Note: the PDK is modified. The flow below ran on IHP SG13G2 with a modified .lib file, in which the cells' delays, pin capacitances and power were randomly rescaled. The results are therefore not those of the original IHP SG13G2. The other PDK files (.lef, .gds, wire RC) are unchanged.

File: config.mk
export PLATFORM = ihp-sg13g2
export DESIGN_NAME = lfsr_range_rand
export DESIGN_NICKNAME = d
export VERILOG_FILES = /design/src/rtl/lfsr_range_rand.sv
export SDC_FILE = /design/constraint.sdc
export NUM_CORES = 1
export LEC_CHECK = 0
export ABC_AREA = 1
export BUFFER_PORTS_ARGS = -buffer_cell sg13g2_buf_4
export CELL_PAD_IN_SITES_DETAIL_PLACEMENT = 0
export CELL_PAD_IN_SITES_GLOBAL_PLACEMENT = 1
export CORE_UTILIZATION = 39
export DETAILED_ROUTE_END_ITERATION = 12
export LIB_FILES = /design/modified/sg13g2_stdcell_typ_1p20V_25C.lib
export PLACE_DENSITY = 0.84
export RECOVER_POWER = 25
export SLEW_MARGIN = 25
export SYNTH_ARGS = -nofsm -noshare
export SYNTH_HDL_FRONTEND = slang
export SYNTH_SLANG_ARGS = --single-unit
export TNS_END_PERCENT = 10
File: constraint.sdc
create_clock -name clk -period 1 [get_ports clk]
set_input_delay 0.2 -clock clk [delete_from_list [all_inputs] [get_ports clk]]
set_output_delay 0.2 -clock clk [all_outputs]
set_load 0.005 [all_outputs]
File: src/rtl/lfsr_range_rand.sv
// rtl/lfsr_range_rand.sv - Galois LFSR random source with bounded rejection sampling into [0, RANGE-1]
module lfsr_range_rand #(
    parameter int          WIDTH     = 32,
    parameter logic [31:0] TAPS      = 32'h000000B7,
    parameter logic [31:0] SEED      = 32'd300,
    parameter int          OUT_W     = 7,
    parameter int          RANGE     = 100,
    parameter int          MAX_TRIES = 16
) (
    input  logic             clk,
    input  logic             rst,
    input  logic             en,
    input  logic             seed_load,
    input  logic [WIDTH-1:0] seed_in,
    input  logic             req,
    output logic             busy,
    output logic             rand_valid,
    output logic [OUT_W-1:0] rand_out,
    output logic             rand_fallback
);

    localparam int TW = (MAX_TRIES > 1) ? $clog2(MAX_TRIES) : 1;

    // Bit 0 of the feedback is the rotated-in MSB, so only taps above bit 0 are xored.
    localparam logic [WIDTH-1:0] TAP_MASK  = WIDTH'(TAPS) & ~WIDTH'(1);
    localparam logic [WIDTH-1:0] SEED_W    = WIDTH'(SEED);
    localparam logic [OUT_W:0]   RANGE_X   = (OUT_W+1)'(RANGE);
    localparam logic [OUT_W-1:0] RANGE_N   = OUT_W'(RANGE);
    localparam logic [TW-1:0]    LAST_TRY  = TW'(MAX_TRIES - 1);

    typedef enum logic {
        S_IDLE,
        S_DRAW
    } fsm_t;

    fsm_t             r_fsm;
    logic [WIDTH-1:0] r_state;
    logic [TW-1:0]    r_tries;
    logic             r_busy;
    logic             r_valid;
    logic [OUT_W-1:0] r_out;
    logic             r_fallback;

    logic [WIDTH-1:0] w_step;
    logic [WIDTH-1:0] w_seed;
    logic [OUT_W-1:0] w_cand;
    logic             w_accept;
    logic             w_last;

    always_comb begin
        w_step   = {r_state[WIDTH-2:0], r_state[WIDTH-1]} ^ (TAP_MASK & {WIDTH{r_state[WIDTH-1]}});
        w_seed   = (seed_in == '0) ? SEED_W : seed_in;
        w_cand   = r_state[OUT_W-1:0];
        w_accept = ({1'b0, w_cand} < RANGE_X);
        w_last   = (r_tries == LAST_TRY);
    end

    always_ff @(posedge clk) begin
        if (rst) begin
            r_fsm      <= S_IDLE;
            r_state    <= SEED_W;
            r_tries    <= '0;
            r_busy     <= 1'b0;
            r_valid    <= 1'b0;
            r_out      <= '0;
            r_fallback <= 1'b0;
        end else begin
            r_valid <= 1'b0;
            case (r_fsm)
                S_IDLE: begin
                    if (seed_load) begin
                        r_state <= w_seed;
                    end else if (en) begin
                        r_state <= w_step;
                    end
                    if (req) begin
                        r_fsm   <= S_DRAW;
                        r_tries <= '0;
                        r_busy  <= 1'b1;
                    end
                end
                S_DRAW: begin
                    // A seed load stalls the draw: no candidate is judged this cycle.
                    if (seed_load) begin
                        r_state <= w_seed;
                    end else begin
                        r_state <= w_step;
                        if (w_accept) begin
                            r_out      <= w_cand;
                            r_fallback <= 1'b0;
                            r_valid    <= 1'b1;
                            r_busy     <= 1'b0;
                            r_fsm      <= S_IDLE;
                        end else if (w_last) begin
                            r_out      <= w_cand - RANGE_N;
                            r_fallback <= 1'b1;
                            r_valid    <= 1'b1;
                            r_busy     <= 1'b0;
                            r_fsm      <= S_IDLE;
                        end else begin
                            r_tries <= r_tries + TW'(1);
                        end
                    end
                end
                default: begin
                    r_fsm  <= S_IDLE;
                    r_busy <= 1'b0;
                end
            endcase
        end
    end

    assign busy          = r_busy;
    assign rand_valid    = r_valid;
    assign rand_out      = r_out;
    assign rand_fallback = r_fallback;

endmodule

File: ihp-sg13g2_excerpts/config.mk
# Excerpt of ihp-sg13g2/config.mk
# The design's config.mk overrides what is set with ?=.
export DONT_USE_CELLS += \
sg13g2_lgcp_1 \
sg13g2_sighold \
sg13g2_slgcp_1 \
sg13g2_dfrbp_2
export IO_PLACER_V ?= Metal2
export IO_PLACER_H ?= Metal3
export CORE_MARGIN ?= 17.5
export PLACE_DENSITY ?= 0.65
export MIN_ROUTING_LAYER    ?= Metal2
export MAX_ROUTING_LAYER    ?= Metal5
File: ihp-sg13g2_excerpts/tech.lef
# Excerpt of ihp-sg13g2/lef/sg13g2_tech.lef
LAYER Metal1
  TYPE ROUTING ;
  DIRECTION HORIZONTAL ;
  PITCH 0.42 ;
  WIDTH 0.16 ;
END Metal1
LAYER Metal2
  TYPE ROUTING ;
  DIRECTION VERTICAL ;
  PITCH 0.48 ;
  WIDTH 0.20 ;
END Metal2
LAYER Metal3
  TYPE ROUTING ;
  DIRECTION HORIZONTAL ;
  PITCH 0.42 ;
  WIDTH 0.20 ;
END Metal3
LAYER Metal4
  TYPE ROUTING ;
  DIRECTION VERTICAL ;
  PITCH 0.48 ;
  WIDTH 0.20 ;
END Metal4
LAYER Metal5
  TYPE ROUTING ;
  DIRECTION HORIZONTAL ;
  PITCH 0.42 ;
  WIDTH 0.20 ;
END Metal5
# Excerpt of ihp-sg13g2/lef/sg13g2_stdcell.lef
SITE CoreSite
  CLASS CORE ;
  SIZE 0.48 BY 3.78 ;
END CoreSite
File: ihp-sg13g2_excerpts/setRC.tcl
# Excerpt of ihp-sg13g2/setRC.tcl
# kohm/um and pF/um, for estimates until the routed wires are extracted.
set_layer_rc -layer Metal2 -resistance 2.53519E-03 -capacitance 1.69121E-04
set_layer_rc -layer Metal3 -resistance 1.54329E-03 -capacitance 1.82832E-04
set_layer_rc -layer Metal4 -resistance 6.31424E-04 -capacitance 1.66454E-04
set_layer_rc -layer Metal5 -resistance 6.84051E-04 -capacitance 8.57431E-05
set_wire_rc -signal -resistance 2.07259E-03 -capacitance 1.73072E-04
set_wire_rc -clock -resistance 2.48603E-03 -capacitance 1.44812E-04
File: ihp-sg13g2_excerpts/modified/cells.lib
/* modified .lib: these are not the original PDK's values */
/* An excerpt, not the whole library; the values are the modified ones that the flow read. It holds,
   for a selection of cell families, the type with the most instances after synthesis (run 1). Some
   cells of the worst setup path after layout (run 1) are included. Delay tables are given for some
   arcs of that path, cut to the rows and columns near its slews and loads. Of an arc's conditions,
   only those that set its delay on the path are kept. The other tables are samples, cut to their
   first index points. Everything else is left out. */
/* /design/modified/sg13g2_stdcell_typ_1p20V_25C.lib (modified) */
library (sg13g2_stdcell_typ_1p20V_25C) {
  delay_model : table_lookup;
  capacitive_load_unit (1,pf);
  leakage_power_unit : "1pW";
  time_unit : "1ns";
  voltage_unit : "1V";
  nom_voltage : 1.2;
  power_lut_template (POWER_7x7ds1) {
    variable_1 : input_transition_time;
    variable_2 : total_output_net_capacitance;
  }
  lu_table_template (TIMING_DELAY_7x7ds1) {
    variable_1 : input_net_transition;
    variable_2 : total_output_net_capacitance;
  }
  power_lut_template (passive_POWER_7x1ds1) {
    variable_1 : input_transition_time;
  }
  cell (sg13g2_a21oi_1) {
    area : 9.072;
    cell_leakage_power : 215.217;
    pin (Y) {
      direction : "output";
      function : "!((A1*A2)+B1)";
      internal_power () {
        related_pin : "B1";
        rise_power (POWER_7x7ds1) {
          index_1 ("0.0186, 0.0966, 0.174");
          index_2 ("0.001, 0.0234");
          values ( \
            "0.00238116, 0.00285625", \
            "0.00231805, 0.00259201", \
            "0.00248156, 0.00251073" \
          );
        }
      }
    }
    pin (A1) {
      direction : "input";
      capacitance : 0.00235086;
      rise_capacitance : 0.00232902;
      fall_capacitance : 0.0023727;
    }
    pin (A2) {
      direction : "input";
      capacitance : 0.0023786;
      rise_capacitance : 0.00241474;
      fall_capacitance : 0.00234246;
    }
    pin (B1) {
      direction : "input";
      capacitance : 0.00224507;
      rise_capacitance : 0.00230006;
      fall_capacitance : 0.00219008;
    }
  }
  cell (sg13g2_a21oi_2) {
    area : 14.5152;
    pin (Y) {
      direction : "output";
      function : "!((A1*A2)+B1)";
      timing () {
        related_pin : "B1";
        timing_sense : negative_unate;
        timing_type : combinational;
        when : "(A1 * !A2)";
        cell_fall (TIMING_DELAY_7x7ds1) {
          index_1 ("0.0186, 0.0966");
          index_2 ("0.001, 0.0468, 0.078");
          values ( \
            "0.0214434, 0.0790835, 0.116115", \
            "0.0422248, 0.128387, 0.168651" \
          );
        }
      }
    }
    pin (A1) {
      direction : "input";
      capacitance : 0.00453417;
      rise_capacitance : 0.00449133;
      fall_capacitance : 0.00457701;
    }
    pin (A2) {
      direction : "input";
      capacitance : 0.00474262;
      rise_capacitance : 0.00481366;
      fall_capacitance : 0.00467158;
    }
    pin (B1) {
      direction : "input";
      capacitance : 0.00439929;
      rise_capacitance : 0.00450969;
      fall_capacitance : 0.00428888;
    }
  }
  cell (sg13g2_and2_1) {
    area : 9.072;
    cell_leakage_power : 161.004;
    pin (X) {
      direction : "output";
      function : "(A*B)";
      timing () {
        related_pin : "A";
        timing_sense : positive_unate;
        timing_type : combinational;
        cell_rise (TIMING_DELAY_7x7ds1) {
          index_1 ("0.0186, 0.0966");
          index_2 ("0.001, 0.0234, 0.039");
          values ( \
            "0.126628, 0.258007, 0.341479", \
            "0.188111, 0.321348, 0.404676" \
          );
        }
      }
    }
    pin (A) {
      direction : "input";
      capacitance : 0.0022883;
      rise_capacitance : 0.00228993;
      fall_capacitance : 0.00228667;
    }
    pin (B) {
      direction : "input";
      capacitance : 0.00228251;
      rise_capacitance : 0.00233055;
      fall_capacitance : 0.00223447;
    }
  }
  cell (sg13g2_buf_1) {
    area : 7.2576;
    cell_leakage_power : 163.269;
    pin (X) {
      direction : "output";
      function : "A";
      timing () {
        related_pin : "A";
        timing_sense : positive_unate;
        timing_type : combinational;
        cell_rise (TIMING_DELAY_7x7ds1) {
          index_1 ("0.0186, 0.0966");
          index_2 ("0.001, 0.0234");
          values ( \
            "0.054174, 0.125693", \
            "0.090442, 0.162659" \
          );
        }
      }
    }
    pin (A) {
      direction : "input";
      capacitance : 0.00160701;
      rise_capacitance : 0.00162784;
      fall_capacitance : 0.00158618;
    }
  }
  cell (sg13g2_dfrbpq_1) {
    area : 48.9888;
    cell_leakage_power : 546.252;
    pin (Q) {
      direction : "output";
      function : "IQ";
      timing () {
        related_pin : "CLK";
        timing_sense : non_unate;
        timing_type : rising_edge;
        cell_fall (TIMING_DELAY_7x7ds1) {
          index_1 ("0.0186, 0.0966");
          index_2 ("0.001, 0.0234");
          values ( \
            "0.177428, 0.240486", \
            "0.220678, 0.283881" \
          );
        }
      }
    }
    pin (CLK) {
      direction : "input";
      capacitance : 0.0025758;
      rise_capacitance : 0.0027615;
      fall_capacitance : 0.00235916;
      internal_power () {
        rise_power (passive_POWER_7x1ds1) {
          index_1 ("0.0186, 0.0966, 0.174");
          values ( \
            "0.0152446, 0.0147115, 0.0147479" \
          );
        }
      }
    }
    pin (D) {
      direction : "input";
      capacitance : 0.00132025;
      rise_capacitance : 0.00131086;
      fall_capacitance : 0.00132964;
    }
    pin (RESET_B) {
      direction : "input";
      capacitance : 0.00473059;
      rise_capacitance : 0.00473983;
      fall_capacitance : 0.00472289;
    }
    ff (IQ,IQN) {
      clear : "RESET_B'";
      clocked_on : "CLK";
      next_state : "D";
    }
  }
  cell (sg13g2_inv_1) {
    area : 5.4432;
    cell_leakage_power : 91.3546;
    pin (Y) {
      direction : "output";
      function : "!(A)";
      timing () {
        related_pin : "A";
        timing_sense : negative_unate;
        timing_type : combinational;
        cell_rise (TIMING_DELAY_7x7ds1) {
          index_1 ("0.0186, 0.0966");
          index_2 ("0.001, 0.0234, 0.039");
          values ( \
            "0.0267341, 0.110366, 0.166578", \
            "0.0517834, 0.165593, 0.224045" \
          );
        }
      }
    }
    pin (A) {
      direction : "input";
      capacitance : 0.00272408;
      rise_capacitance : 0.00277324;
      fall_capacitance : 0.00267492;
    }
  }
  cell (sg13g2_nand2_1) {
    area : 7.2576;
    cell_leakage_power : 143.805;
    pin (Y) {
      direction : "output";
      function : "!(A*B)";
      timing () {
        related_pin : "A";
        timing_sense : negative_unate;
        timing_type : combinational;
        cell_rise (TIMING_DELAY_7x7ds1) {
          index_1 ("0.0186, 0.0966");
          index_2 ("0.001, 0.0234");
          values ( \
            "0.0320324, 0.122473", \
            "0.0616249, 0.182613" \
          );
        }
      }
      internal_power () {
        related_pin : "B";
        rise_power (POWER_7x7ds1) {
          index_1 ("0.0186, 0.0966, 0.174");
          index_2 ("0.001, 0.0234, 0.039");
          values ( \
            "0.00201406, 0.00216639, 0.00214091", \
            "0.00185655, 0.00202584, 0.0020312", \
            "0.00197667, 0.00196217, 0.00200048" \
          );
        }
      }
    }
    pin (A) {
      direction : "input";
      capacitance : 0.0026262;
      rise_capacitance : 0.00266415;
      fall_capacitance : 0.00258824;
    }
    pin (B) {
      direction : "input";
      capacitance : 0.00271009;
      rise_capacitance : 0.00281739;
      fall_capacitance : 0.00260278;
    }
  }
  cell (sg13g2_nor2_1) {
    area : 7.2576;
    cell_leakage_power : 94.5328;
    pin (Y) {
      direction : "output";
      function : "!(A+B)";
    }
    pin (A) {
      direction : "input";
      capacitance : 0.00237173;
      rise_capacitance : 0.0023495;
      fall_capacitance : 0.00239396;
    }
    pin (B) {
      direction : "input";
      capacitance : 0.00227687;
      rise_capacitance : 0.00233436;
      fall_capacitance : 0.00221937;
    }
  }
  cell (sg13g2_nor2_2) {
    area : 10.8864;
    pin (Y) {
      direction : "output";
      function : "!(A+B)";
      timing () {
        related_pin : "A";
        timing_sense : negative_unate;
        timing_type : combinational;
        cell_rise (TIMING_DELAY_7x7ds1) {
          index_1 ("0.0186, 0.0966");
          index_2 ("0.001, 0.0234, 0.039, 0.0648");
          values ( \
            "0.0547585, 0.147622, 0.210668, 0.314475", \
            "0.0871921, 0.190288, 0.254441, 0.358835" \
          );
        }
      }
    }
    pin (A) {
      direction : "input";
      capacitance : 0.00452659;
      rise_capacitance : 0.00449093;
      fall_capacitance : 0.00456225;
    }
    pin (B) {
      direction : "input";
      capacitance : 0.00437137;
      rise_capacitance : 0.00448587;
      fall_capacitance : 0.00425686;
    }
  }
  cell (sg13g2_o21ai_1) {
    area : 9.072;
    cell_leakage_power : 188.694;
    pin (Y) {
      direction : "output";
      function : "!((A1+A2)*B1)";
      timing () {
        related_pin : "A1";
        timing_sense : negative_unate;
        timing_type : combinational;
        cell_rise (TIMING_DELAY_7x7ds1) {
          index_1 ("0.0186, 0.0966, 0.174");
          index_2 ("0.001, 0.0234, 0.039");
          values ( \
            "0.082215, 0.275061, 0.40711", \
            "0.117278, 0.314919, 0.447317", \
            "0.140077, 0.349031, 0.481913" \
          );
        }
      }
    }
    pin (A1) {
      direction : "input";
      capacitance : 0.00300068;
      rise_capacitance : 0.00308312;
      fall_capacitance : 0.00291824;
    }
    pin (A2) {
      direction : "input";
      capacitance : 0.00297313;
      rise_capacitance : 0.00313951;
      fall_capacitance : 0.00280676;
    }
    pin (B1) {
      direction : "input";
      capacitance : 0.00285657;
      rise_capacitance : 0.00293666;
      fall_capacitance : 0.00277648;
    }
  }
  cell (sg13g2_or2_1) {
    area : 9.072;
    cell_leakage_power : 129.831;
    pin (X) {
      direction : "output";
      function : "(A+B)";
      timing () {
        related_pin : "A";
        timing_sense : positive_unate;
        timing_type : combinational;
        cell_rise (TIMING_DELAY_7x7ds1) {
          index_1 ("0.0186, 0.0966");
          index_2 ("0.001, 0.0234");
          values ( \
            "0.064258, 0.139469", \
            "0.106625, 0.182432" \
          );
        }
      }
    }
    pin (A) {
      direction : "input";
      capacitance : 0.00212313;
      rise_capacitance : 0.002115;
      fall_capacitance : 0.00213124;
    }
    pin (B) {
      direction : "input";
      capacitance : 0.00197552;
      rise_capacitance : 0.00202011;
      fall_capacitance : 0.00193093;
    }
  }
  cell (sg13g2_tiehi) {
    area : 7.2576;
    cell_leakage_power : 62.1307;
    pin (L_HI) {
      direction : "output";
      function : "1";
    }
  }
  cell (sg13g2_xor2_1) {
    area : 14.5152;
    cell_leakage_power : 238.414;
    pin (X) {
      direction : "output";
      function : "(A^B)";
      timing () {
        related_pin : "A";
        timing_sense : non_unate;
        timing_type : combinational;
        cell_rise (TIMING_DELAY_7x7ds1) {
          index_1 ("0.0186, 0.0966");
          index_2 ("0.001, 0.0234");
          values ( \
            "0.0933747, 0.303161", \
            "0.13887, 0.35579" \
          );
        }
      }
    }
    pin (A) {
      direction : "input";
      capacitance : 0.00528565;
      rise_capacitance : 0.00534856;
      fall_capacitance : 0.00522273;
    }
    pin (B) {
      direction : "input";
      capacitance : 0.00472476;
      rise_capacitance : 0.00479943;
      fall_capacitance : 0.00465009;
    }
  }
}
The following results are with the modified .lib, not the original.
; Use of the excerpt's cells after synthesis (run 1)
[synth_cells_by_type]
columns = cell_type, count, area_um2
row1 = nand2_1, 56, 406.4
row2 = a21oi_1, 51, 462.7
row3 = dfrbpq_1, 47, 2302.5
row4 = inv_1, 22, 119.8
row5 = nor2_1, 21, 152.4
row6 = buf_1, 10, 72.6
row7 = or2_1, 9, 81.6
row8 = o21ai_1, 8, 72.6
row9 = nor2_2, 6, 65.3
row10 = xor2_1, 3, 43.5
row11 = a21oi_2, 1, 14.5
row12 = and2_1, 1, 9.1
row13 = tiehi, 1, 7.3
row14 = other types (10), 56, 574.0
row15 = total, 292, 4384.3

; Slew, load and delay along the final worst setup path (run 1)
; With extracted wires. A load is pins plus wire; the timer also models wire resistance, so a delay can differ from the table's value at that load.
[layout_path_start]
path_kind = register to register
launch_clk_at_ns = 0.2378
[layout_arcs]
columns = cell_type, pins, edge_in_out, wire_delay_in_ns, input_transition_ns, load_cap_pF, cell_delay_ns
row1 = dfrbpq_1, CLK->Q, rise->fall, 0.0000, 0.0508, 0.0073, 0.2130
row2 = nor2_2, A->Y, fall->rise, 0.0000, 0.0362, 0.0095, 0.0982
row3 = a21oi_2, A2->Y, rise->fall, 0.0001, 0.0815, 0.0088, 0.0868
row4 = inv_1, A->Y, fall->rise, 0.0001, 0.0533, 0.0051, 0.0555
row5 = a21oi_2, B1->Y, rise->fall, 0.0000, 0.0445, 0.0078, 0.0383
row6 = nor2_2, A->Y, fall->rise, 0.0001, 0.0522, 0.0253, 0.1734
row7 = inv_4, A->Y, rise->fall, 0.0005, 0.1666, 0.0068, 0.0598
row8 = nor2_2, A->Y, fall->rise, 0.0000, 0.0433, 0.0194, 0.1437
row9 = nand2_1, A->Y, rise->fall, 0.0002, 0.1353, 0.0032, 0.1012
row10 = nand2_1, A->Y, fall->rise, 0.0000, 0.0719, 0.0017, 0.0556
[layout_path_end]
arrival_time_ns = 1.2644
required_time_ns = 1.0971
setup_slack_ns = -0.1673

The following results are with the modified .lib, not the original.
==> results of run 1 <==
worst paths after layout:
path / cells past startpoint / to / slack, ns / from
min: 2 / r_fsm$_SDFF_PP0_ / 0.17 / rst
max reg2reg: 9 / rand_out[1]$_SDFFE_PP0P_ / -0.17 / r_state[3]$_SDFFE_PP1P_
max: 9 / rand_out[1]$_SDFFE_PP0P_ / -0.17 / r_state[3]$_SDFFE_PP1P_
min reg2reg: 2 / rand_out[6]$_SDFFE_PP0P_ / 0.36 / rand_out[6]$_SDFFE_PP0P_
power groups by stage:
stage / logic (mW) / registers, mW / clock network (mW)
finish: 0.576 / 3.69 / 0.828
CTS: 0.556 / 3.68 / 0.862
detailed placement: 0.501 / 3.73 / 0
floorplan: 0.224 / 3.72 / 0
global placement: 0.493 / 3.73 / 0
global route: 0.632 / 3.69 / 0.928
metal layers:
layer   GRT usage  vias up
Metal5          0        -
Metal4          0        0
Metal3      0.102       49
Metal2      0.164     1027
Metal1          -     1346
Yosys cell counts:
master | number | area, um2
nand2_1 | 56 | 406
a21oi_1 | 51 | 463
dfrbpq_1 | 47 | 2300
a22oi_1 | 30 | 325
inv_1 | 22 | 120
nor2_1 | 21 | 152
buf_1 | 10 | 72.6
nor2b_1 | 9 | 81.6
or2_1 | 9 | 81.6
o21ai_1 | 8 | 72.6
nor2_2 | 6 | 65.3
buf_2 | 4 | 36.3
nand2b_1 | 4 | 36.3
xor2_1 | 3 | 43.5
nand3_1 | 2 | 18.1
nor3_1 | 2 | 18.1
xnor2_1 | 2 | 29.0
a21oi_2 | 1 | 14.5
and2_1 | 1 | 9.07
inv_2 | 1 | 7.26
inv_4 | 1 | 10.9
nand2_2 | 1 | 10.9
tiehi | 1 | 7.26
sequential cells by signal, indices dropped and copies added, names as in the netlist:
name           count
r_tries            4
r_state           32
r_fsm              1
busy               1
rand_valid         1
rand_fallback      1
rand_out           7
cell usage in the layout, fill, tap and decap left out, types with 11 or more instances in the layout:
cell type / n
a21oi_1: 42
a22oi_1: 30
buf_1: 79
buf_4: 53
dfrbpq_1: 44
inv_1: 23
nand2_1: 46
nand2_2: 11
nor2_1: 18
tiehi: 47
worst max-delay path: cells and delay by family (launching register included):
kind | cells | cell delay, ns
simple gates | 5 | 0.57
flops | 1 | 0.21
compound gates | 2 | 0.13
buf+inv | 2 | 0.12
what timing repair did:
item | in CTS | in global routing
setup buffers | 2 | 2
resized for setup | 28 | 20
pin swaps | 12 | 8
setup endpoints to repair | 47 | 47
cell type report:
cell class	count	area, um2	area share
Inverter	24	142	0.0221
Tie cell	47	341	0.0533
Sequential cell	47	2310	0.361
Timing Repair Buffer	143	1530	0.240
Clock inverter	1	5.44	0.000851
Clock buffer	9	131	0.0204
Multi-Input combinational cell	206	1930	0.302
logic make-up after synthesis:
family / after synthesis / synth area share
XOR/XNOR: 5 / 0.0166
AO/OA/AOI/OAI: 90 / 0.200
flip-flops: 47 / 0.525
other: 1 / 0.00166
AND/OR/NAND/NOR: 111 / 0.201
buffers and inverters: 38 / 0.0563
through the flow:
stage | setup TNS (ns) | hold WS, ns | util
2_1_floorplan | -1.49 | 0.290 | -
3_3_place_gp | -6.47 | 0.340 | 0.554
3_5_place_dp | -7.33 | 0.339 | 0.554
4_1_cts | -2.97 | 0.159 | 0.584
5_1_grt | -7.84 | 0.148 | 0.593
6_report | -3.14 | 0.170 | 0.593
==> results by group, run 1 <==
Outcome
  • Status: complete, but fails checks
  • Failing checks: setup timing

Worst setup path
  • Crit path max-delay cell type: dfrbpq_1
  • Crit-path max cell delay: between 0.2 and 0.25 ns
  • Critical path startpoint category: register
  • Worst EP required: 1.10 ns
  • Crit-path max FO: 5
  • Critical path arrival: 1.26 ns
  • Kind of critical path: register to register
  • Endpoint class of the critical path: register
  • CP Cell Sequence: nor2_2 > a21oi_2 > inv_1 > a21oi_2 > nor2_2 > inv_4 > nor2_2 > nand2_1 > nand2_1
  • Most frequent cell on the critical path: nor2_2

Detailed routing
  • Metal4 routed WL: 220 um
  • Antenna-violating nets left: 0
  • Wl on Metal2: slightly below 5000 um
  • Top layer in use: Metal4
  • Pre-antenna DRT Iters: 4
  • WL final: between 8000 and 9000 um
  • Vias per cell: just over 5
  • WL/cell: about 19 um
  • 1st-iter DRT viols: ~110
  • WL Metal3: 3890 um
  • DR vias: 2422
  • DRC Markers: 0

Power
  • VDD IR max: about 9 mV
  • Part of the power in registers: 0.724
  • Pwr Density: 796 nW/um2
  • Tot Pwr: approximately 5.1 mW
  • Internal power: approximately 4.5 mW
  • Net Sw Frac: 0.122
  • Net Switching: approximately 0.62 mW
  • Leakage: 353 nW
  • Clock network power share: 0.163
  • Logic pwr share: 0.113

Synthesis
  • Post-synthesis sequential area ratio: 0.525
  • Count of state elements after synthesis: 47
  • Post-Synthesis Cell Area: between 4000 and 5000 um2
  • Syn avg cell area: around 15 um2
  • Yosys warns: 1
  • Syn Inst Count: 292
  • Distinct cell type count after synthesis: 23

CTS
  • Clk slew on worst S/H paths: approximately 0.050 ns
  • # H-tree levels: 3
  • Max clock buf depth: 2
  • Root Buffer: buf_4
  • CTS Buf Count: 9
  • Clock sink count: 47
  • CTS tree: done
  • CTS Hold Bufs: 0
  • Skew-Pair Late Insertion Delay: 0.24 ns

Placed design
  • Buffers on Ports: between 40 and 50
  • Worst slack at placement: -0.270 ns
  • Placed cells: 463
  • Post-place instance area: roughly 6000 um2
  • DP Wirelength: a little over 7000 um
  • Routability cong.: 0.499

Floorplan
  • Core ar.: 10800 um2
  • DIE AREA: about 20000 um2
  • Cell Rows: 27
  • Initial cell density of the core: 0.407
  • I/O pin count: 47
  • Chip Width: around 140 um
  • Tap Count: 0
  • Die height: roughly 140 um

Timing
  • Post-layout minimum cycle time: 1.17 ns
  • Final setup margin: -0.167 ns
  • Worst Tran Pin Value: around 0.23 ns
  • Max-Slew Margin vs Limit: 0.909
  • Fin. max-slew vios: 0
  • Final setup viols: slightly above 40
  • Max-fanout violation count: 0
  • Post-Route Skew: 0.00683 ns
  • Final Cycle Share: 1.17
  • RSZ-0062 raised after global routing: true
  • Final Hold Fails: 0
  • Peak Freq: between 800 and 900 MHz

Global route
  • Vias in the first global route: about 2500
  • Largest net degree at the start of global routing: 9
  • Initial antenna violation count: 0
  • Total GRT Usage: 0.0646
  • First-pass GRT wire length: between 10000 and 15000 um
  • Total gr overflow: 0

Final layout
  • Share of cells above drive strength 1: 0.224
  • Finished Layout Cells: about 480
  • Fill cells: ~620
  • Final instance area: between 6000 and 7000 um2
  • Layout overhead on the synthesized area: 45.8%
  • Net count, final: 515
  • ANT cells: 0

Min path
  • Worst min path class: primary input to register

Job
  • Number of max-cap violations: 0
(Power assumes the default switching activity.)
==> run 2, diff against run 1 <==
--- a/config.mk
+++ b/config.mk
@@ -7,11 +7,12 @@
 export LEC_CHECK = 0
 export ABC_AREA = 1
 export BUFFER_PORTS_ARGS = -buffer_cell sg13g2_buf_4
-export CELL_PAD_IN_SITES_DETAIL_PLACEMENT = 0
+export CELL_PAD_IN_SITES_DETAIL_PLACEMENT = 1
 export CELL_PAD_IN_SITES_GLOBAL_PLACEMENT = 1
 export CORE_UTILIZATION = 39
 export DETAILED_ROUTE_END_ITERATION = 12
 export LIB_FILES = /design/modified/sg13g2_stdcell_typ_1p20V_25C.lib
+export MAX_ROUTING_LAYER = Metal4
 export PLACE_DENSITY = 0.84
 export RECOVER_POWER = 25
 export SLEW_MARGIN = 25
The following results are with the modified .lib, not the original.
==> run 2 against run 1 <==
  * The run still ends with setup timing unresolved
  * Critical path depth did not move
  * Final cell count up 1.7%
  * Setup slack worse by 0.054 ns
  * First-iteration DRC count is 46% higher
  * Power increased by 1.0%
  * Count of clock-buffer cells in the layout did not move
==> results by group, run 2 (synthesized netlist as in run 1, its figures left out) <==
Outcome
  • Status: complete, but fails checks
  • Failing checks: setup timing

Detailed routing
  • DR vias: 2536 (+4.7%)
  • DRC Markers: 0 (unchanged)
  • WL/cell: 22.0 um (+18%)
  • 1st-iter DRT viols: 163 (+46%)
  • Antenna-violating nets left: 0 (unchanged)
  • WL final: 10700 um (+20%)
  • Vias per cell: 5.23 (+3.0%)
  • Pre-antenna DRT Iters: 4 (unchanged)

CTS
  • # H-tree levels: 3 (unchanged)
  • CTS Buf Count: 9 (unchanged)
  • Root Buffer: buf_4
  • Clock sink count: 47 (unchanged)
  • Max clock buf depth: 2 (unchanged)
  • CTS tree: done
  • Skew-Pair Late Insertion Delay: 0.24 ns (about the same)
  • Clk slew on worst S/H paths: 0.05 ns (about the same)

Worst setup path
  • Crit path buf inv count: 2 (unchanged)
  • Critical path startpoint category: register
  • Most frequent cell on the critical path: nor2_2
  • Crit-path max FO: 3 (-2)
  • Worst path top cell family by delay: simple AND/OR/NAND/NOR gates
  • CP Cell Sequence: nand2_2 > nor2_2 > a21oi_2 > nor2_2 > inv_4 > nor2_2 > buf_2 > nand2_2 > nand2_1
  • Critical path arrival: 1.33 ns (+0.07 ns)
  • Crit path max-delay cell type: dfrbpq_2
  • Endpoint class of the critical path: register
  • Worst EP required: 1.11 ns (about the same)
  • Kind of critical path: register to register
  • Crit-path max cell delay: 0.23 ns (+0.02 ns)

Power
  • Internal power: 4.47 mW (+0.11%)
  • Part of the power in registers: 0.717 (-0.007)
  • Net Sw Frac: 0.130 (+0.00793)
  • Clock network power share: 0.165 (+0.002)
  • Leakage: 295 nW (-16%)
  • Pwr Density: 793 nW/um2 (-0.45%)
  • VDD IR max: 6.79 mV (-24%)
  • Net Switching: 0.671 mW (+7.6%)
  • Tot Pwr: 5.14 mW (+1.0%)
  • Logic pwr share: 0.118 (+0.005)

Global route
  • Total gr overflow: 0 (unchanged)
  • Vias in the first global route: 2657 (+5.6%)
  • Initial antenna violation count: 0 (unchanged)
  • Total GRT Usage: 0.103 (+0.0383)
  • Largest net degree at the start of global routing: 9 (unchanged)
  • First-pass GRT wire length: 16700 um (+15%)

Timing
  • Peak Freq: 819 MHz (-4.4%)
  • Post-layout minimum cycle time: 1.22 ns (+0.0539 ns)
  • Final setup viols: 45 (+9.8%)
  • Final Hold Fails: 0 (unchanged)
  • Worst Tran Pin Value: 0.240 ns (+0.0119 ns)
  • Max-Slew Margin vs Limit: 0.904 (-0.00474)
  • Fin. max-slew vios: 0 (unchanged)
  • RSZ-0062 raised after global routing: true
  • Post-Route Skew: 0.00728 ns (+0.000448 ns)
  • Final setup margin: -0.221 ns (-0.0539 ns)
  • Max-fanout violation count: 0 (unchanged)
  • Final Cycle Share: 1.22 (+0.0539)

Final layout
  • Reg with most FFs: r_state
  • Layout overhead on the synthesized area: 48.0%
  • ANT cells: 0 (unchanged)
  • Net count, final: 523 (+1.6%)
  • Fill cells: 792 (+27%)
  • Finished Layout Cells: 485 (+1.7%)
  • Share of cells above drive strength 1: 0.254 (+0.0293)
  • Commonest non-fill, non-tap cell in the layout: buf_1
  • Most frequent cells in the layout: buf_1, buf_4, tiehi
  • Max reg flops: 32 (unchanged)
  • Area of the multi-input gates: 1970 um2 (+2.1%)
  • FF/Latch Area: 2310 um2 (about the same)

Floorplan
  • Chip Width: 141 um (unchanged)
  • DIE AREA: 19900 um2 (unchanged)
  • Die height: 141 um (unchanged)
  • Cell Rows: 27 (unchanged)
  • Initial cell density of the core: 0.407 (unchanged)
  • Tap Count: 0 (unchanged)
  • Core ar.: 10800 um2 (unchanged)
  • I/O pin count: 47 (unchanged)

Job
  • Number of max-cap violations: 0 (unchanged)

Placed design
  • Placed cells: 463 (unchanged)
  • DP Wirelength: 8260 um (+16%)
  • Buffers on Ports: 46 (unchanged)
  • Routability cong.: 0.623 (+25%)

Min path
  • Worst min path class: primary input to register
[run 2: cell count changes in the layout (fill, tap and decap cells not counted)]
cell      delta
buf_2        +7
a21oi_1      -6
a21oi_2      +6
buf_4        +2
buf_8        -2
inv_1        -2
inv_2        +2
nand2_1      -2
nand2_2      +2
buf_1        +1
dfrbpq_1     +1
dfrbpq_2     -1
[run 2: worst paths after layout]
path | start | to | slack (ns) | depth (start not counted)
worst min-delay path | rst | r_fsm$_SDFF_PP0_ | 0.18 | 2
worst min register to register | r_tries[3]$_SDFFE_PP0P_ | r_tries[3]$_SDFFE_PP0P_ | 0.36 | 2
worst max register to register | r_tries[0]$_SDFFE_PP0P_ | rand_out[2]$_SDFFE_PP0P_ | -0.22 | 9
worst max-delay path | r_tries[0]$_SDFFE_PP0P_ | rand_out[2]$_SDFFE_PP0P_ | -0.22 | 9
[run 2: power by group through the flow]
stage	logic, mW	clock network, mW	registers [mW]
6_report	0.608	0.847	3.69
5_1_grt	0.662	0.945	3.69
4_1_cts	0.568	0.869	3.68
3_5_place_dp	0.514	0	3.73
3_3_place_gp	0.493	0	3.73
2_1_floorplan	0.224	0	3.72
[run 2: cell type report]
cell class / instances / area share
Clock buffer: 9 / 0.0201
Tie cell: 47 / 0.0526
Multi-Input combinational cell: 206 / 0.304
Timing Repair Buffer: 151 / 0.245
Sequential cell: 47 / 0.355
Inverter: 24 / 0.0224
Clock inverter: 1 / 0.000839
[run 2: repair_timing]
action,CTS,global route
endpoints found under the hold margin,0,0
setup buffers,7,8
pin swaps,13,15
endpoints found under the setup margin,47,47
gates resized for setup,32,29
hold buffers,0,0
[run 2: metal layers]
metal	wire [um]	part of all wire	vias up	global-route usage
Metal1	-	-	1354	-
Metal3	4170	0.39	41	0.104
Metal4	188	0.018	0	0
Metal2	6310	0.59	1141	0.204
Metal5	0	0	-	-
[run 2: worst reg2reg max path: stages, from the launching register on]
cell	delay (ns)
dfrbpq_2	0.23
nand2_2	0.08
nor2_2	0.11
a21oi_2	0.08
nor2_2	0.16
inv_4	0.06
nor2_2	0.12
buf_2	0.13
nand2_2	0.06
nand2_1	0.05
[run 2: per-stage QoR]
stage	TNS [ns]	util	cell area, um2	setup slack, ns	hold WS, ns
after floorplan	-1.49	-	4720	-0.102	0.290
after global placement	-6.47	0.554	5970	-0.222	0.340
after detailed placement	-8.51	0.554	5970	-0.307	0.337
after CTS	-3.58	0.587	6330	-0.188	0.166
after global routing	-8.37	0.602	6490	-0.348	0.157
final	-3.99	0.602	6490	-0.221	0.178
==> run 3, diff against run 2 <==
--- a/config.mk
+++ b/config.mk
@@ -9,13 +9,12 @@
 export BUFFER_PORTS_ARGS = -buffer_cell sg13g2_buf_4
 export CELL_PAD_IN_SITES_DETAIL_PLACEMENT = 1
 export CELL_PAD_IN_SITES_GLOBAL_PLACEMENT = 1
-export CORE_UTILIZATION = 39
+export CORE_UTILIZATION = 47
 export DETAILED_ROUTE_END_ITERATION = 12
 export LIB_FILES = /design/modified/sg13g2_stdcell_typ_1p20V_25C.lib
 export MAX_ROUTING_LAYER = Metal4
-export PLACE_DENSITY = 0.84
+export PLACE_DENSITY = 0.94
 export RECOVER_POWER = 25
-export SLEW_MARGIN = 25
 export SYNTH_ARGS = -nofsm -noshare
 export SYNTH_HDL_FRONTEND = slang
 export SYNTH_SLANG_ARGS = --single-unit
==> constraint.sdc (replaced) <==
create_clock -name clk -period 1.5 [get_ports clk]
set_input_delay 0.075 -clock clk [delete_from_list [all_inputs] [get_ports clk]]
set_output_delay 0.075 -clock clk [all_outputs]
set_load 0.005 [all_outputs]
The following results are with the modified .lib, not the original.
==> run 3 against run 2 <==
  * Sequential share of layout area is 5.6 points higher
  * The run now ends clean
  * Via count is 12% lower
  * Count of clock-buffer cells in the layout stayed put
  * Routed wire length is 13% lower
  * Highest routed layer unchanged
  * Clock skew hardly changed
  * Design area is 14% lower
  * Global-route usage is 0.50 points higher
  * Sequential cell count stayed put
  * Worst hold slack worse by 0.099 ns
  * Die area is 13% lower
  * Clock power is 33% lower
  * Non-clock buffer count is 82 lower
==> results by group, run 3 (synthesized netlist as in run 1, its figures left out) <==
Final layout
  • Commonest non-fill, non-tap cell in the layout: nand2_1
  • Max reg flops: 32 (unchanged)
  • ANT cells: 0 (unchanged)
  • Layout overhead on the synthesized area: 27.8%
  • FF/Latch Area: 2300 um2 (-0.16%)
  • Final Util: 0.618 (+0.0156)
  • Final instance area: 5600 um2 (-14%)
  • Area of the multi-input gates: 1840 um2 (-6.6%)
  • Reg with most FFs: r_state
  • Net count, final: 441 (-16%)
  • Finished Layout Cells: 403 (-17%)
  • Fill cells: 650 (-18%)
  • Share of cells above drive strength 1: 0.144 (-0.110)
  • Most frequent cells in the layout: nand2_1, a21oi_1, dfrbpq_1, tiehi, buf_4

Placed design
  • Post-place instance area: 5430 um2 (-9.1%)
  • Routability cong.: 0.630 (+1.1%)
  • Buffers on Ports: 46 (unchanged)
  • Worst slack at placement: 0.137 ns (+0.444 ns)
  • DP Wirelength: 7430 um (-10%)
  • Placed cells: 391 (-16%)

Worst setup path
  • Crit-path max FO: 5 (+2)
  • R2R Path Start: r_tries[1]$_SDFFE_PP0P_
  • Worst EP required: 1.60 ns (+0.49 ns)
  • Critical path startpoint category: register
  • Worst R2R Setup Slack: 0.12 ns (+0.34 ns)
  • Critical path arrival: 1.48 ns (+0.15 ns)
  • Endpoint class of the critical path: register
  • R2R cell count: 8 (-1)
  • Terminus of the critical flop-to-flop path: rand_out[0]$_SDFFE_PP0P_
  • Kind of critical path: register to register

Detailed routing
  • Vias per cell: 5.51 (+5.4%)
  • Metal4 routed WL: 154 um (-18%)
  • WL final: 9270 um (-13%)
  • WL Metal3: 3730 um (-11%)
  • Antenna-violating nets left: 0 (unchanged)
  • Top layer in use: Metal4
  • DR vias: 2222 (-12%)
  • DRC Markers: 0 (unchanged)
  • Pre-antenna DRT Iters: 4 (unchanged)
  • WL/cell: 23.0 um (+4.5%)
  • 1st-iter DRT viols: 76 (-53%)
  • Wl on Metal2: 5380 um (-15%)

Timing
  • Final Cycle Share: 0.920 (-0.302)
  • Max-Slew Margin vs Limit: 0.909 (+0.00470)
  • Peak Freq: 725 MHz (-11%)
  • Worst Tran Pin Value: 0.228 ns (-0.0118 ns)
  • Max-fanout violation count: 0 (unchanged)
  • Post-Route Skew: 0.00734 ns (+0.0000601 ns)
  • Final setup margin: 0.121 ns (+0.342 ns)
  • Hold WS: 0.0794 ns (-0.0987 ns)
  • Final setup viols: 0 (-100%)
  • Fin. max-slew vios: 0 (unchanged)
  • Final Hold Fails: 0 (unchanged)
  • Post-layout minimum cycle time: 1.38 ns (+0.158 ns)
  • Setup TNS: 0 ns (+3.99 ns)

CTS
  • Max clock buf depth: 2 (unchanged)
  • CTS Buf Count: 9 (unchanged)
  • Clk slew on worst S/H paths: 0.05 ns (about the same)
  • CTS tree: done
  • Root Buffer: buf_4
  • Clock sink count: 47 (unchanged)
  • # H-tree levels: 3 (unchanged)
  • Skew-Pair Late Insertion Delay: 0.25 ns (about the same)

Floorplan
  • Tap Count: 0 (unchanged)
  • DIE AREA: 17300 um2 (-13%)
  • Cell Rows: 25 (-7.4%)
  • Chip Width: 132 um (-6.7%)
  • Die height: 132 um (-6.7%)
  • I/O pin count: 47 (unchanged)
  • Core ar.: 9070 um2 (-16%)
  • Initial cell density of the core: 0.483 (+0.0765)

Global route
  • First-pass GRT wire length: 15100 um (-9.3%)
  • Initial antenna violation count: 0 (unchanged)
  • Total gr overflow: 0 (unchanged)
  • Largest net degree at the start of global routing: 9 (unchanged)
  • Vias in the first global route: 2430 (-8.5%)
  • Total GRT Usage: 0.108 (+0.00502)

Power
  • VDD IR max: 6.28 mV (-7.5%)
  • Net Switching: 0.418 mW (-38%)
  • Tot Pwr: 3.31 mW (-36%)
  • Internal power: 2.90 mW (-35%)
  • Part of the power in registers: 0.743 (+0.026)
  • Net Sw Frac: 0.126 (-0.00437)
  • Clock network power share: 0.170 (+0.005)
  • Logic pwr share: 0.087 (-0.031)
  • Pwr Density: 591 nW/um2 (-25%)
  • Leakage: 232 nW (-21%)

Min path
  • Number of stages on the worst hold path: 3 (+1)
  • Worst min path class: primary input to register
  • Hold Path Origin: seed_in[14]
  • Worst hold endpoint: r_state[14]$_SDFFE_PP0P_

Outcome
  • Status: complete, no violations

Job
  • Number of max-cap violations: 0 (unchanged)
[run 3: cell types whose count changed in the layout (fill, tap and decap cells not counted), moves of 7 or more]
| cell | previous run | this run |
|---|---|---|
| buf_1 | 80 | 22 |
| buf_2 | 16 | 0 |
| a21oi_1 | 36 | 50 |
| a21oi_2 | 16 | 2 |
| nand2_1 | 44 | 55 |
| nand2_2 | 13 | 2 |
| buf_4 | 55 | 45 |
| dlygate4sd2_1 | 1 | 10 |
| buf_8 | 7 | 0 |
[run 3: final cells by class]
type | count | share of cell area
clock inverter | 1 | 0.000972
tie | 47 | 0.0609
clock buffer | 9 | 0.0233
timing repair buffer | 69 | 0.151
sequential | 47 | 0.411
inverter | 24 | 0.0246
multi-input combinational | 206 | 0.329
[run 3: critical path: stages, from the launching register on]
cell      delay, ns
dfrbpq_1       0.24
nand2_2        0.11
nor2_2         0.14
a21oi_2        0.10
nor2_2         0.18
inv_4          0.08
nor2_2         0.14
nand2_1        0.14
nand2_1        0.09
[run 3: metal layers]
| metal | global-route usage | vias up |
|---|---|---|
| Metal2 | 0.211 | 993 |
| Metal4 | 0.00219 | 0 |
| Metal3 | 0.110 | 34 |
| Metal5 | - | - |
| Metal1 | - | 1195 |
[run 3: power groups by stage]
stage	Combinational [mW]	Clock [mW]	Sequential, mW
6_report	0.287	0.565	2.46
3_5_place_dp	0.283	0	2.49
4_1_cts	0.287	0.581	2.46
3_3_place_gp	0.274	0	2.49
5_1_grt	0.319	0.629	2.46
2_1_floorplan	0.150	0	2.48
[run 3: how the worst max path moves through the flow]
stage / start / end
global placement: r_fsm$_SDFF_PP0_ / rand_out[4]$_SDFFE_PP0P_
CTS: r_fsm$_SDFF_PP0_ / rand_out[0]$_SDFFE_PP0P_
detailed placement: r_fsm$_SDFF_PP0_ / rand_out[0]$_SDFFE_PP0P_
finish: r_tries[1]$_SDFFE_PP0P_ / rand_out[0]$_SDFFE_PP0P_
floorplan: r_tries[1]$_SDFFE_PP0P_ / rand_out[0]$_SDFFE_PP0P_
global route: r_tries[1]$_SDFFE_PP0P_ / rand_out[0]$_SDFFE_PP0P_
[run 3: timing repair]
action | in CTS | in global routing
setup buffers | 0 | 1
gates resized for setup | 0 | 3
hold endpoints to repair | 2 | 0
endpoints found under the setup margin | 0 | 4
hold buffers | 1 | 0
